The PDK used here is ASAP7 with modified .lib files: the timing, capacitance and power values were changed, while the .lef, .gds and wire RC files are unchanged. All results below are for the modified .lib, and differ from what the original PDK gives.

$ cat src/rtl/pipeline_wb_stage_param.sv
// Write-back stage register for the RV pipeline.
// Formats load data (shift, field select, sign/zero extend), selects the
// write-back source and registers the result for the regfile write port
// and forwarding unit. Also counts instructions entering WB.
module pipeline_wb_stage_param #(
  parameter int XLEN  = 64,
  parameter int PC_W  = 64,
  parameter int CNT_W = 64
) (
  input  logic                       clk,
  input  logic                       reset,
  input  logic                       stall,
  input  logic                       flush,
  input  logic                       valid_MEM,
  input  logic [1:0]                 rf_wr_sel,
  input  logic [XLEN-1:0]            alu_result_MEM,
  input  logic [XLEN-1:0]            mem_data_MEM,
  input  logic [1:0]                 mem_size_MEM,
  input  logic                       mem_unsigned_MEM,
  input  logic [$clog2(XLEN/8)-1:0]  mem_off_MEM,
  input  logic [4:0]                 rd_MEM,
  input  logic                       reg_write_MEM,
  input  logic [PC_W-1:0]            pc_MEM,
  output logic [XLEN-1:0]            write_data_WB,
  output logic [4:0]                 rd_WB,
  output logic                       reg_write_WB,
  output logic                       valid_WB,
  output logic [CNT_W-1:0]           instret
);

  localparam int OFF_W = $clog2(XLEN/8);

  logic [XLEN-1:0] shifted;
  logic [XLEN-1:0] field_mask;
  logic            field_msb;
  logic [XLEN-1:0] load_data;
  logic [PC_W-1:0] pc_plus4;
  logic [XLEN-1:0] next_data;
  logic            retire;

  // Load alignment: shift the addressed byte down, keep the field, extend.
  // The field is isolated with a mask rather than slices so that one body
  // serves both XLEN=32 and XLEN=64; with XLEN=32 a double-size load
  // collapses onto the full-word mask and bit 31, i.e. behaves as a word.
  always_comb begin
    shifted = mem_data_MEM >> {mem_off_MEM, 3'b000};
    case (mem_size_MEM)
      2'b00: begin
        field_mask = XLEN'(8'hFF);
        field_msb  = shifted[7];
      end
      2'b01: begin
        field_mask = XLEN'(16'hFFFF);
        field_msb  = shifted[15];
      end
      2'b10: begin
        field_mask = XLEN'(32'hFFFF_FFFF);
        field_msb  = shifted[31];
      end
      default: begin
        field_mask = '1;
        field_msb  = shifted[XLEN-1];
      end
    endcase
    load_data = shifted & field_mask;
    if (!mem_unsigned_MEM && field_msb) begin
      load_data = load_data | ~field_mask;
    end
  end

  // Write-back source select; pc+4 wraps at PC_W before resizing to XLEN.
  always_comb begin
    pc_plus4 = pc_MEM + PC_W'(4);
    case (rf_wr_sel)
      2'b00:   next_data = '0;
      2'b01:   next_data = XLEN'(pc_plus4);
      2'b10:   next_data = alu_result_MEM;
      default: next_data = load_data;
    endcase
  end

  assign retire = !flush && !stall && valid_MEM;

  // WB pipeline register: reset > flush > stall (hold) > load.
  always_ff @(posedge clk) begin
    if (reset || flush) begin
      write_data_WB <= '0;
      rd_WB         <= '0;
      reg_write_WB  <= 1'b0;
      valid_WB      <= 1'b0;
    end else if (!stall) begin
      write_data_WB <= next_data;
      rd_WB         <= rd_MEM;
      reg_write_WB  <= valid_MEM && reg_write_MEM && (rd_MEM != 5'd0);
      valid_WB      <= valid_MEM;
    end
  end

  // Retired-instruction counter, wraps modulo 2^CNT_W.
  always_ff @(posedge clk) begin
    if (reset) begin
      instret <= '0;
    end else if (retire) begin
      instret <= instret + CNT_W'(1);
    end
  end

  logic unused_off_w;
  assign unused_off_w = (OFF_W == 0);

endmodule

$ cat config.mk
export PLATFORM = asap7
export DESIGN_NAME = pipeline_wb_stage_param
export DESIGN_NICKNAME = d
export VERILOG_FILES = /design/src/rtl/pipeline_wb_stage_param.sv
export SDC_FILE = /design/constraint.sdc
export NUM_CORES = 1
export LEC_CHECK = 0
export BUFFER_PORTS_ARGS = -buffer_cell BUFx2_ASAP7_75t_R
export CAP_MARGIN = 10
export CORE_MARGIN = 1
export CORE_UTILIZATION = 59
export CORNER = TC
export CTS_BUF_LIST = BUFx16f_ASAP7_75t_R
export DETAILED_ROUTE_END_ITERATION = 8
export PLACE_DENSITY = 0.88
export SETUP_SLACK_MARGIN = 5.0
export SLEW_MARGIN = 40
export SYNTH_ARGS = -nofsm -noshare
export SYNTH_HDL_FRONTEND = slang
export SYNTH_SLANG_ARGS = --single-unit
export TC_NLDM_LIB_FILES = /design/modified/asap7sc7p5t_AO_RVT_TT_nldm_211120.lib /design/modified/asap7sc7p5t_INVBUF_RVT_TT_nldm_220122.lib /design/modified/asap7sc7p5t_OA_RVT_TT_nldm_211120.lib /design/modified/asap7sc7p5t_SIMPLE_RVT_TT_nldm_211120.lib /design/modified/asap7sc7p5t_SEQ_RVT_TT_nldm_220123.lib
$ cat constraint.sdc
# times in ps, capacitances in fF
create_clock -name clk -period 550 [get_ports clk]
set_input_delay 82.5 -clock clk [delete_from_list [all_inputs] [get_ports clk]]
set_output_delay 82.5 -clock clk [all_outputs]
set_load 2 [all_outputs]
$ cat asap7_excerpts/config.mk
# Excerpt of asap7/config.mk
# A value set with ?= is a default, which the design's own settings replace.
export DONT_USE_CELLS          = *x1p*_ASAP7* *xp*_ASAP7*
export DONT_USE_CELLS          += SDF* ICG*
export IO_PLACER_H             ?= M4
export IO_PLACER_V             ?= M5
export PLACE_DENSITY ?= 0.60
export MIN_ROUTING_LAYER       ?= M2
export MIN_CLK_ROUTING_LAYER   ?= M4
export MAX_ROUTING_LAYER       ?= M7
$ cat asap7_excerpts/tech.lef
# Excerpt of asap7/lef/asap7_tech_1x_201209.lef
LAYER M1
  TYPE ROUTING ;
  DIRECTION VERTICAL ;
  PITCH 0.036 ;
  WIDTH 0.018 ;
END M1
LAYER M2
  TYPE ROUTING ;
  DIRECTION HORIZONTAL ;
  WIDTH 0.018 ;
  PITCH 0.045 0.036 ;
END M2
LAYER M3
  TYPE ROUTING ;
  DIRECTION VERTICAL ;
  PITCH 0.036 ;
  WIDTH 0.018 ;
END M3
LAYER M4
  TYPE ROUTING ;
  DIRECTION HORIZONTAL ;
  PITCH 0.048 ;
  WIDTH 0.024 ;
END M4
LAYER M5
  TYPE ROUTING ;
  DIRECTION VERTICAL ;
  PITCH 0.048 ;
  WIDTH 0.024 ;
END M5
LAYER M6
  TYPE ROUTING ;
  DIRECTION HORIZONTAL ;
  PITCH 0.064 ;
  WIDTH 0.032 ;
END M6
LAYER M7
  TYPE ROUTING ;
  DIRECTION VERTICAL ;
  PITCH 0.064 ;
  WIDTH 0.032 ;
  TYPE ROUTING ;
  DIRECTION VERTICAL ;
END M7
# Excerpt of asap7/lef/asap7sc7p5t_28_R_1x_220121a.lef
SITE asap7sc7p5t
  CLASS CORE ;
  SIZE 0.054 BY 0.270 ;
END asap7sc7p5t
$ cat asap7_excerpts/setRC.tcl
# Excerpt of asap7/setRC.tcl
# Resistance in kohm and capacitance in fF, per um of wire. Final timing uses extracted values instead.
set_layer_rc -layer M2 -resistance 4.62311E-02 -capacitance 1.84542E-01
set_layer_rc -layer M3 -resistance 3.63251E-02 -capacitance 1.53955E-01
set_layer_rc -layer M4 -resistance 2.03083E-02 -capacitance 1.89434E-01
set_layer_rc -layer M5 -resistance 1.93005E-02 -capacitance 1.71593E-01
set_layer_rc -layer M6 -resistance 1.18619E-02 -capacitance 1.76146E-01
set_layer_rc -layer M7 -resistance 1.25311E-02 -capacitance 1.47030E-01
set_wire_rc -signal -resistance 3.23151E-02 -capacitance 1.73323E-01
set_wire_rc -clock -resistance 5.13971E-02 -capacitance 1.44549E-01
$ cat asap7_excerpts/modified/cells.lib
/* modified .lib: these are not the original PDK's values */
/* Excerpt of the modified library that the flow read. Cells: for some kinds of gate, the type with
   the most instances after synthesis of run 1. Some cells of the worst setup path after layout of
   run 1 are included. Some of that path's arcs have their delay table, with only the index points
   near the path's slews and loads. The other tables are samples, cut to their first index points.
   Units and nominal conditions, the same in each file, are given once. Other cells, attributes and
   tables are omitted. */
/* /design/modified/asap7sc7p5t_AO_RVT_TT_nldm_211120.lib (modified) */
library (asap7sc7p5t_AO_RVT_TT_nldm_211120) {
  delay_model : table_lookup;
  capacitive_load_unit (1,ff);
  leakage_power_unit : "1pW";
  time_unit : "1ps";
  voltage_unit : "1V";
  nom_voltage : 0.7;
  lu_table_template (delay_template_7x7_x1) {
    variable_1 : input_net_transition;
    variable_2 : total_output_net_capacitance;
  }
  cell (AO221x1_ASAP7_75t_R) {
    area : 0.1458;
    leakage_power () {
      value : 179.909;
    }
    pin (Y) {
      direction : output;
      function : "(A1 * A2) + (B1 * B2) + (C)";
    }
    pin (A1) {
      direction : input;
      capacitance : 0.670112;
    }
    pin (A2) {
      direction : input;
      capacitance : 0.621401;
    }
    pin (B1) {
      direction : input;
      capacitance : 0.735327;
    }
    pin (B2) {
      direction : input;
      capacitance : 0.688635;
    }
    pin (C) {
      direction : input;
      capacitance : 0.683954;
    }
  }
  cell (AOI21x1_ASAP7_75t_R) {
    area : 0.11664;
    pin (Y) {
      direction : output;
      function : "(!A1 * !B) + (!A2 * !B)";
      timing () {
        related_pin : "A1";
        timing_sense : negative_unate;
        timing_type : combinational;
        cell_fall (delay_template_7x7_x1) {
          index_1 ("80, 160");
          index_2 ("2.88, 5.76");
          values ( \
            "29.0909, 40.0908", \
            "38.1237, 53.0383" \
          );
        }
      }
    }
    pin (A1) {
      direction : input;
      capacitance : 1.57978;
    }
    pin (A2) {
      direction : input;
      capacitance : 1.36787;
    }
    pin (B) {
      direction : input;
      capacitance : 1.61081;
    }
  }
}
/* /design/modified/asap7sc7p5t_INVBUF_RVT_TT_nldm_220122.lib (modified) */
library (asap7sc7p5t_INVBUF_RVT_TT_nldm_211120) {
  lu_table_template (delay_template_7x7_x1) {
    variable_1 : input_net_transition;
    variable_2 : total_output_net_capacitance;
  }
  cell (BUFx2_ASAP7_75t_R) {
    area : 0.0729;
    leakage_power () {
      value : 246.931;
    }
    pin (Y) {
      direction : output;
      function : "A";
      timing () {
        related_pin : "A";
        timing_sense : positive_unate;
        timing_type : combinational;
        cell_fall (delay_template_7x7_x1) {
          index_1 ("5, 10, 20");
          index_2 ("5.76, 11.52, 23.04, 46.08");
          values ( \
            "18.2107, 24.7919, 37.5997, 63.1076", \
            "19.3719, 25.9534, 38.7847, 64.278", \
            "21.7705, 28.4214, 41.2464, 66.7878" \
          );
        }
      }
    }
    pin (A) {
      direction : input;
      capacitance : 0.673192;
    }
  }
  cell (INVx1_ASAP7_75t_R) {
    area : 0.04374;
    leakage_power () {
      value : 78.7846;
    }
    pin (Y) {
      direction : output;
      function : "!A";
    }
    pin (A) {
      direction : input;
      capacitance : 0.68812;
    }
  }
  cell (INVx2_ASAP7_75t_R) {
    area : 0.05832;
    pin (Y) {
      direction : output;
      function : "!A";
      timing () {
        related_pin : "A";
        timing_sense : negative_unate;
        timing_type : combinational;
        cell_rise (delay_template_7x7_x1) {
          index_1 ("20, 40, 80");
          index_2 ("1.44, 2.88");
          values ( \
            "10.7386, 14.3746", \
            "14.4228, 19.481", \
            "19.4242, 26.4253" \
          );
        }
      }
    }
    pin (A) {
      direction : input;
      capacitance : 1.32402;
    }
  }
}
/* /design/modified/asap7sc7p5t_OA_RVT_TT_nldm_211120.lib (modified) */
library (asap7sc7p5t_OA_RVT_TT_nldm_211120) {
  lu_table_template (delay_template_7x7_x1) {
    variable_1 : input_net_transition;
    variable_2 : total_output_net_capacitance;
  }
  power_lut_template (power_template_7x7_x1) {
    variable_1 : input_transition_time;
    variable_2 : total_output_net_capacitance;
  }
  cell (OA211x2_ASAP7_75t_R) {
    area : 0.11664;
    leakage_power () {
      value : 191.72;
    }
    pin (Y) {
      direction : output;
      function : "(A1 * B * C) + (A2 * B * C)";
      timing () {
        related_pin : "A1";
        timing_sense : positive_unate;
        timing_type : combinational;
        cell_rise (delay_template_7x7_x1) {
          index_1 ("10, 20, 40");
          index_2 ("1.44, 2.88");
          values ( \
            "20.3089, 23.3804", \
            "22.5767, 25.6372", \
            "26.8222, 29.8951" \
          );
        }
      }
      internal_power () {
        related_pin : "C";
        when : "(!A1 * A2 * B)";
        rise_power (power_template_7x7_x1) {
          index_1 ("5, 10, 20");
          index_2 ("1.44, 2.88");
          values ( \
            "0.310167, 0.320355", \
            "0.306918, 0.317336", \
            "0.304604, 0.314223" \
          );
        }
      }
    }
    pin (A1) {
      direction : input;
      capacitance : 0.522258;
    }
    pin (A2) {
      direction : input;
      capacitance : 0.553092;
    }
    pin (B) {
      direction : input;
      capacitance : 0.421379;
    }
    pin (C) {
      direction : input;
      capacitance : 0.432766;
    }
  }
}
/* /design/modified/asap7sc7p5t_SIMPLE_RVT_TT_nldm_211120.lib (modified) */
library (asap7sc7p5t_SIMPLE_RVT_TT_nldm_211120) {
  lu_table_template (delay_template_7x7_x1) {
    variable_1 : input_net_transition;
    variable_2 : total_output_net_capacitance;
  }
  power_lut_template (power_template_7x7_x1) {
    variable_1 : input_transition_time;
    variable_2 : total_output_net_capacitance;
  }
  cell (AND2x2_ASAP7_75t_R) {
    area : 0.08748;
    leakage_power () {
      value : 182.739;
    }
    pin (Y) {
      direction : output;
      function : "(A * B)";
      timing () {
        related_pin : "A";
        timing_sense : positive_unate;
        timing_type : combinational;
        cell_rise (delay_template_7x7_x1) {
          index_1 ("5, 10, 20");
          index_2 ("1.44, 2.88");
          values ( \
            "14.7162, 17.4298", \
            "15.6335, 18.339", \
            "17.3819, 20.0827" \
          );
        }
      }
    }
    pin (A) {
      direction : input;
      capacitance : 0.526825;
    }
    pin (B) {
      direction : input;
      capacitance : 0.573691;
    }
  }
  cell (NAND2x1_ASAP7_75t_R) {
    area : 0.08748;
    leakage_power () {
      value : 140.503;
    }
    pin (Y) {
      direction : output;
      function : "(!A) + (!B)";
      timing () {
        related_pin : "A";
        timing_sense : negative_unate;
        timing_type : combinational;
        cell_rise (delay_template_7x7_x1) {
          index_1 ("5, 10");
          index_2 ("0.72, 1.44");
          values ( \
            "9.85825, 12.6742", \
            "11.4879, 14.3963" \
          );
        }
      }
      internal_power () {
        related_pin : "B";
        rise_power (power_template_7x7_x1) {
          index_1 ("5, 10, 20");
          index_2 ("0.72, 1.44, 2.88");
          values ( \
            "0.267575, 0.278219, 0.28684", \
            "0.257048, 0.265388, 0.275034", \
            "0.246635, 0.25298, 0.262592" \
          );
        }
      }
    }
    pin (A) {
      direction : input;
      capacitance : 1.0694;
    }
    pin (B) {
      direction : input;
      capacitance : 1.06956;
    }
  }
  cell (NOR2x1_ASAP7_75t_R) {
    area : 0.08748;
    leakage_power () {
      value : 160.843;
    }
    pin (Y) {
      direction : output;
      function : "(!A * !B)";
      timing () {
        related_pin : "A";
        timing_sense : negative_unate;
        timing_type : combinational;
        cell_rise (delay_template_7x7_x1) {
          index_1 ("5, 10");
          index_2 ("0.72, 1.44, 2.88");
          values ( \
            "10.2557, 13.356, 19.4637", \
            "11.9173, 15.042, 21.1814" \
          );
        }
      }
    }
    pin (A) {
      direction : input;
      capacitance : 1.27173;
    }
    pin (B) {
      direction : input;
      capacitance : 1.29182;
    }
  }
  cell (OR3x1_ASAP7_75t_R) {
    area : 0.08748;
    leakage_power () {
      value : 128.422;
    }
    pin (Y) {
      direction : output;
      function : "(A) + (B) + (C)";
      timing () {
        related_pin : "A";
        timing_sense : positive_unate;
        timing_type : combinational;
        cell_rise (delay_template_7x7_x1) {
          index_1 ("5, 10");
          index_2 ("0.72, 1.44");
          values ( \
            "8.38196, 10.3099", \
            "9.43765, 11.362" \
          );
        }
      }
    }
    pin (A) {
      direction : input;
      capacitance : 0.585594;
    }
    pin (B) {
      direction : input;
      capacitance : 0.547531;
    }
    pin (C) {
      direction : input;
      capacitance : 0.547815;
    }
  }
  cell (XOR2x2_ASAP7_75t_R) {
    area : 0.16038;
    leakage_power () {
      value : 325.441;
    }
    pin (Y) {
      direction : output;
      function : "(A * !B) + (!A * B)";
      timing () {
        related_pin : "A";
        timing_sense : positive_unate;
        timing_type : combinational;
        when : "!B";
        cell_rise (delay_template_7x7_x1) {
          index_1 ("5, 10, 20");
          index_2 ("1.44, 2.88, 5.76");
          values ( \
            "17.246, 20.1708, 25.1835", \
            "18.1491, 21.072, 26.0846", \
            "19.8237, 22.7329, 27.7281" \
          );
        }
      }
    }
    pin (A) {
      direction : input;
      capacitance : 1.04975;
    }
    pin (B) {
      direction : input;
      capacitance : 1.10812;
    }
  }
}
/* /design/modified/asap7sc7p5t_SEQ_RVT_TT_nldm_220123.lib (modified) */
library (asap7sc7p5t_SEQ_RVT_TT_nldm_220123) {
  lu_table_template (delay_template_7x7) {
    variable_1 : input_net_transition;
    variable_2 : total_output_net_capacitance;
  }
  power_lut_template (passive_power_template_7x1) {
    variable_1 : input_transition_time;
  }
  cell (DFFHQNx1_ASAP7_75t_R) {
    area : 0.2916;
    leakage_power () {
      value : 335.416;
    }
    pin (QN) {
      direction : output;
      function : "IQN";
      timing () {
        related_pin : "CLK";
        timing_sense : non_unate;
        timing_type : rising_edge;
        cell_rise (delay_template_7x7) {
          index_1 ("5, 10, 20");
          index_2 ("0.72, 1.44");
          values ( \
            "41.2593, 45.5475", \
            "42.7779, 47.0709", \
            "45.6452, 49.9395" \
          );
        }
      }
    }
    pin (CLK) {
      direction : input;
      capacitance : 0.569683;
      internal_power () {
        when : "(!D * !QN)";
        fall_power (passive_power_template_7x1) {
          index_1 ("5, 10, 20");
          values ( \
            "0.688604, 0.684486, 0.677407" \
          );
        }
      }
    }
    pin (D) {
      direction : input;
      capacitance : 0.670586;
    }
    ff (IQN,IQNN) {
      clocked_on : "CLK";
      next_state : "!D";
    }
  }
}
Results with the modified .lib:
## Cells and area after synthesis of run 1, for the excerpt's cell types

Cells by type:

| library cell | count | area of all instances (sq um) |
|---|---|---|
| INVx1 | 179 | 7.829 |
| DFFHQNx1 | 135 | 39.366 |
| NAND2x1 | 111 | 9.710 |
| OA211x2 | 105 | 12.247 |
| AND2x2 | 97 | 8.486 |
| BUFx2 | 93 | 6.780 |
| AO221x1 | 64 | 9.331 |
| OR3x1 | 54 | 4.724 |
| XOR2x2 | 47 | 7.538 |
| AOI21x1 | 28 | 3.266 |
| NOR2x1 | 18 | 1.575 |
| INVx2 | 1 | 0.058 |
| types not in the excerpt (29) | 470 | 52.867 |
| all cells | 1402 | 163.777 |

## Slew, load and delay along the final worst setup path of run 1

With extracted wires. A load is pins plus wire; the timer also models wire resistance, so a delay can differ from the table's value at that load.

| launch | value |
|---|---|
| path type | input to register |
| input arrival | 82.5 ps |

Arcs:

| library cell | arc | transitions | input wire delay (ps) | input transition (ps) | fanout | load (fF) | cell delay (ps) |
|---|---|---|---|---|---|---|---|
| BUFx2 | A to Y | fall to fall | 0.0 | 0.1 | 18 | 18.80 | 28.0 |
| INVx2 | A to Y | fall to rise | 3.2 | 52.7 | 2 | 2.50 | 20.1 |
| BUFx3 | A to Y | rise to rise | 0.1 | 23.4 | 41 | 43.27 | 39.5 |
| AOI21x1 | A1 to Y | rise to fall | 27.8 | 128.9 | 5 | 4.77 | 43.0 |
| AOI22x1 | A1 to Y | fall to rise | 0.6 | 55.0 | 2 | 2.17 | 28.7 |
| AO32x1 | A1 to Y | rise to rise | 0.3 | 33.7 | 3 | 2.87 | 35.9 |
| OA31x2 | A2 to Y | rise to rise | 0.3 | 28.7 | 28 | 22.76 | 51.6 |
| AO21x1 | A2 to Y | rise to rise | 11.2 | 92.0 | 4 | 2.59 | 35.7 |
| OA211x2 | A1 to Y | rise to rise | 0.3 | 26.0 | 1 | 0.94 | 22.8 |

| at the end point | value |
|---|---|
| arrival | 431.5 ps |
| required time | 578.0 ps |
| path slack | 146.5 ps |

Results with the modified .lib:
==> flow_summary.toml, run 1 <==
[synth]
yosysUniqueCellTypes = 41
ys_seq_area_share_pct = 24.0
synth_nets = 1613
avgSynthCellArea_sq_um = 0.117
synthCells = 1402
ys_ff_latch = 135
synth_ff_type = "DFFHQNx1"
netlist_area_sq_um = 164
ys_warn_count = 1
async_flop_share_pct = 0

[place]
dp.cells = 1779
dp_hpwl_mm = 3.80
io_buffers = 345
place_congestion = 0.632
dp_slack_ps = 126

[floorplanning]
dieArea_sq_um = 348
pin_count = 346
start_util_pct = 59.8
dieWidth_microns = 18.7
core_area_sq_um = 274
die_h_microns = 18.7
rows = 61

[clock_tree]
cts_buffers = 17
cts.sinks = 135
cts_resized = 0
htreeDepth = 4
cts_setup_buffers = 0
cts.hold.buffers_added = 0
cts_root_buf = "BUFx16f"
clk_latency_ps = 43
cts_tree = "built"
path_clk_slew_ps = 8
ctsLongestPathBuffers = 2

[detailed_routing]
routedWlPerCell_microns = 2.64
viasPerCell = 8.31
totalWireLength_mm = 4.78
vias = 15100
drt_first_pass_iters = 5
drtAntennaViolNets = 0
route.detailed.drc = 0
drt-initial-drc-count = 477

[finish]
drive_above_1_share_pct = 47.3
area_growth_syn_to_layout_pct = 19.5
antenna_cells = 0
instances_no_fill = 1814
fin_nets = 1890
fillers = 1446

[worst_hold_path]
hold_class = "reg -> reg"
hp-start = "write_data_WB[16]$_SDFFE_PP0N_"

[outcome]
status = "completed"

[pwr]
ir_worst_vdd_mv = 7.16
p_per_area_mw_per_mm2 = 6420
fin_total_pwr_uw = 1260
power_leakage_uw = 0.261

[grt]
grt_overflow = 0
grt_pass1_vias = 13500
grt_max_degree = 107
grt_usage_pct = 16.0
grt_pass1_wl_mm = 7.06

[critical_path]
slowest_stage = "OA31x2"
crit_chain = "BUFx2 > INVx2 > BUFx3 > AOI21x1 > AOI22x1 > AO32x1 > OA31x2 > AO21x1 > OA211x2"
timing.rr.start = "instret[2]$_SDFFE_PP0P_"
cp-startpoint = "mem_off_MEM[1]"
critPathCaptureType = "register"
cp_data_required_time_ps = 578
cp-start-kind = "input port"
arrival_ps = 432
crit_path_max_fanout = 41
critical_path.max_stage_delay_ps = 52
critPathKind = "in -> reg"

[timing]
fmax_mhz = 2480
max-slew-margin-rel_pct = 42.4
rsz0062_at_grt = "false"
finalCriticalPeriod_ps = 403
worst_slew_pin_slew_ps = 184
finalCritPeriodShare_pct = 73.4
setup_viol = 0
drv_slew = 0
fin_ws_ps = 147
finalClockSkew_ps = 6.04
totalNegativeSetupSlack_ps = 0
finalHoldViolations = 0

[job]
drv_cap = 0
## final cells by class
| cell class | count | area, sq um | area share [%] |
|---|---|---|---|
| tap | 122 | 3.56 | 1.82 |
| sequential | 135 | 39.4 | 20.1 |
| multi-input combinational | 988 | 109 | 55.7 |
| clock buffer | 20 | 6.42 | 3.28 |
| timing repair buffer | 357 | 26.9 | 13.7 |
| clock inverter | 12 | 2.46 | 1.26 |
| inverter | 180 | 7.93 | 4.05 |
## state kept, by name (all words and copies together), names as in the netlist
| name | flops |
|---|---|
| write_data_WB | 64 |
| rd_WB | 5 |
| valid_WB | 1 |
| instret | 64 |
| reg_write_WB | 1 |
## power by group
group          switching (uW)  leakage [uW]  total (uW)  internal (uW)
Combinational             118         0.197         259            140
Clock                     181        0.0209         630            449
Sequential               3.80        0.0435         368            364
Total                     303         0.261        1260            953
## metal layers
layer / vias up / wire length (microns) / GRT usage (%)
M7: - / 0 / 0
M6: 0 / 0 / 0
M5: 4 / 230 / 4.83
M4: 225 / 885 / 7.80
M3: 1516 / 2250 / 32.0
M2: 7775 / 1410 / 34.0
M1: 5561 / - / -
## final timing paths
check,cells past startpoint,slack [ps],end
worst max-delay path,9,147,write_data_WB[62]$_SDFFE_PP0N_
worst min register to register,2,56,write_data_WB[16]$_SDFFE_PP0N_
worst max register to register,7,248,instret[35]$_SDFFE_PP0P_
worst min-delay path,2,56,write_data_WB[16]$_SDFFE_PP0N_
## critical path, delay by kind of cell
family	cells	cell delay, ps
compound gates	6	218
buf+inv	3	87
## stage by stage
| step | cell area, sq um | hold slack, ps | util (%) |
|---|---|---|---|
| finish | 196 | 56.5 | 71.5 |
| global route | 196 | 58.3 | 71.5 |
| CTS | 195 | 56.5 | 71.1 |
| detailed placement | 186 | 55.9 | 67.9 |
| global placement | 186 | 55.2 | 67.9 |
| floorplan | 164 | 53.3 | - |
## cell usage after synthesis, drive strengths merged, types with 37 or more instances
master	n	share of area [%]
INV	180	4.8
XNOR2	46	4.5
AND2	97	5.2
OA21	79	4.9
NAND2	112	6.0
OR3	55	2.9
DFFHQN	135	24
AO221	64	5.7
OA211	105	7.5
AO21	57	3.0
AND3	75	4.0
XOR2	51	5.0
AND4	37	2.3
BUF	99	4.5
## cells by family (layout without fill, tap and decap cells)
group                  count (synthesis)  in the layout  share of synthesized area [%]
AO/OA/AOI/OAI                        401            401                           29.1
flip-flops                           135            135                           24.0
AND/OR/NAND/NOR                      490            490                           27.9
buffers and inverters                279            569                           9.35
XOR/XNOR                              97             97                           9.55
## placed cells by master (no fill, tap or decap), types with 23 or more instances in the layout
cell type,n
OR2x2,23
AND3x1,75
AND4x1,36
AOI21x1,28
AO21x1,57
BUFx2,345
INVx1,177
XNOR2x2,44
OR3x1,54
DFFHQNx1,135
NAND2x1,111
AND2x2,97
AO221x1,64
OA211x2,105
OA21x2,79
OR4x1,30
XOR2x2,47
Power figures use the tool's default switching activity.
==> inputs of run 2 (changes only) <==
--- a/config.mk
+++ b/config.mk
@@ -8,11 +8,11 @@
 export BUFFER_PORTS_ARGS = -buffer_cell BUFx2_ASAP7_75t_R
 export CAP_MARGIN = 10
 export CORE_MARGIN = 1
-export CORE_UTILIZATION = 59
+export CORE_UTILIZATION = 55
 export CORNER = TC
 export CTS_BUF_LIST = BUFx16f_ASAP7_75t_R
 export DETAILED_ROUTE_END_ITERATION = 8
-export PLACE_DENSITY = 0.88
+export PLACE_DENSITY = 0.83
 export SETUP_SLACK_MARGIN = 5.0
 export SLEW_MARGIN = 40
 export SYNTH_ARGS = -nofsm -noshare
==> constraint.sdc (replaced) <==
# times in ps, capacitances in fF
create_clock -name clk -period 386 [get_ports clk]
set_input_delay 57.9 -clock clk [delete_from_list [all_inputs] [get_ports clk]]
set_output_delay 57.9 -clock clk [all_outputs]
set_load 2 [all_outputs]
Results with the modified .lib:
==> flow_summary.toml, run 2 (synthesized netlist as in run 1, its figures left out) <==
[detailed_routing]
vias = 15000
wl_m4_microns = 777
drtAntennaViolNets = 0
totalWireLength_mm = 4.79
drt-m2-wl_mm = 1.55
routedWlPerCell_microns = 2.62
drt_first_pass_iters = 4
route.detailed.drc = 0
route.m3.wl_mm = 2.26
viasPerCell = 8.22
drt-initial-drc-count = 428

[place]
dp_hpwl_mm = 3.85
place_congestion = 0.636
dp.cells = 1792
place_area_sq_um = 187
io_buffers = 345

[timing]
rsz0062_at_grt = "false"
fmax_mhz = 3090
worst_slew_pin_slew_ps = 165
finalCritPeriodShare_pct = 83.8
drv_slew = 0
finalClockSkew_ps = 10.9
holdWs_ps = 30.9
finalHoldViolations = 0
finalCriticalPeriod_ps = 324
setup_viol = 0
totalNegativeSetupSlack_ps = 0
max-slew-margin-rel_pct = 48.6

[grt]
grt_overflow = 0
grt_pass1_wl_mm = 7.06
grt_usage_pct = 15.1
grt_max_degree = 107
grt_pass1_vias = 13500

[critical_path]
timing.rr.start = "instret[2]$_SDFFE_PP0P_"
critPathKind = "in -> reg"
crit_path_max_fanout = 28
arrival_ps = 351
reg2reg_depth = 7
cp-start-kind = "input port"
regToRegSetupSlack_ps = 76
crit_chain = "BUFx2 > INVx2 > AOI21x1 > AO32x1 > NOR3x1 > OA31x2 > AO21x1 > OA211x2"
cp_data_required_time_ps = 413
critPathCaptureType = "register"
slowest_stage = "OA31x2"
critical_path.max_stage_delay_ps = 53
crit_buf_inv = 2
rr_endpoint = "instret[56]$_SDFFE_PP0P_"
path_delay_family = "compound AO/OA/AOI/OAI gates"

[finish]
antenna_cells = 0
most-common-layout-cells = "BUFx2, INVx1, DFFHQNx1, NAND2x1, OA211x2"
drive_above_1_share_pct = 47.5
fillers = 1604
register_area_sq_um = 39.4
top_regs = "instret (64), write_data_WB (64), rd_WB (5)"
multiInputGateArea_sq_um = 109
final_common_cell = "BUFx2"
stdcell_area_sq_um = 196
fin_nets = 1898
instances_no_fill = 1826
area_growth_syn_to_layout_pct = 19.9

[clock_tree]
clk_latency_ps = 47
ctsLongestPathBuffers = 2
cts_tree = "built"
cts_buffers = 17
cts.sinks = 135
cts_root_buf = "BUFx16f"
htreeDepth = 4
cts.hold.buffers_added = 0
path_clk_slew_ps = 8
cts_setup_buffers = 0
cts_resized = 0

[outcome]
status = "completed"

[floorplanning]
pin_count = 346
rows = 63
core_area_sq_um = 293
dieWidth_microns = 19.3
dieArea_sq_um = 371
start_util_pct = 55.9
die_h_microns = 19.3

[job]
drv_cap = 0

[worst_hold_path]
hold_class = "in -> reg"
hold_end = "instret[22]$_SDFFE_PP0P_"
hp-start = "reset"
holdPathStages = 2

[pwr]
power_leakage_uw = 0.263
ir_worst_vdd_mv = 5.60
p_per_area_mw_per_mm2 = 9190
run 2: changes by cell type in the layout (fill, tap and decap cells not counted):
cell,before,now
BUFx12f,1,0
INVx5,3,1
CKINVDCx5p33,5,3
INVx3,1,2
BUFx10,1,0
INVx1,177,179
BUFx24,1,2
BUFx16f,20,21
BUFx3,8,15
BUFx6f,1,3
run 2: worst max-delay path by stage:
stage	startpoint	end	slack [ps]	cells after the start
2_1_floorplan	stall	instret[56]$_SDFFE_PP0P_	97	10
3_3_place_gp	mem_off_MEM[1]	write_data_WB[62]$_SDFFE_PP0N_	35	8
3_5_place_dp	mem_off_MEM[1]	write_data_WB[55]$_SDFFE_PP0N_	26	8
4_1_cts	mem_off_MEM[1]	write_data_WB[62]$_SDFFE_PP0N_	69	8
5_1_grt	mem_off_MEM[1]	write_data_WB[62]$_SDFFE_PP0N_	57	8
6_report	mem_off_MEM[1]	write_data_WB[62]$_SDFFE_PP0N_	62	8
run 2: power breakdown:
| part | switching (uW) | internal (uW) | leakage [uW] |
|---|---|---|---|
| Clock | 247 | 663 | 0.0212 |
| Sequential | 5.45 | 518 | 0.0435 |
| Combinational | 168 | 203 | 0.199 |
| Total | 421 | 1380 | 0.263 |
run 2: worst reg2reg max path: cells and delay by family (launching register included):
| family | cells | stage delay, ps |
|---|---|---|
| flip-flops | 1 | 53 |
| AO/OA/AOI/OAI | 1 | 12 |
| AND/OR/NAND/NOR | 6 | 223 |
run 2: metal layers:
| metal | up-vias | part of all wire (%) | global-route usage, % |
|---|---|---|---|
| M1 | 5581 | - | - |
| M2 | 7885 | 32 | 33.1 |
| M3 | 1334 | 47 | 30.4 |
| M4 | 199 | 16 | 6.53 |
| M5 | 2 | 4.3 | 3.99 |
| M6 | 0 | 0 | 0 |
| M7 | - | 0 | 0 |
run 2: cell type report:
| cell class | count | area share (%) |
|---|---|---|
| timing repair buffer | 365 | 14.1 |
| multi-input combinational | 988 | 55.6 |
| inverter | 180 | 4.04 |
| sequential | 135 | 20.0 |
| tap | 126 | 1.87 |
| clock inverter | 11 | 0.906 |
| clock buffer | 21 | 3.43 |
run 2: through the flow:
| step | power [uW] | utilization [%] | worst slack [ps] |
|---|---|---|---|
| CTS | 1800 | 66.7 | 68.9 |
| finish | 1810 | 67.0 | 62.4 |
| global route | 1830 | 67.0 | 56.6 |
| detailed placement | 897 | 63.8 | 26.4 |
| floorplan | 790 | - | 97.4 |
| global placement | 895 | 63.8 | 34.9 |
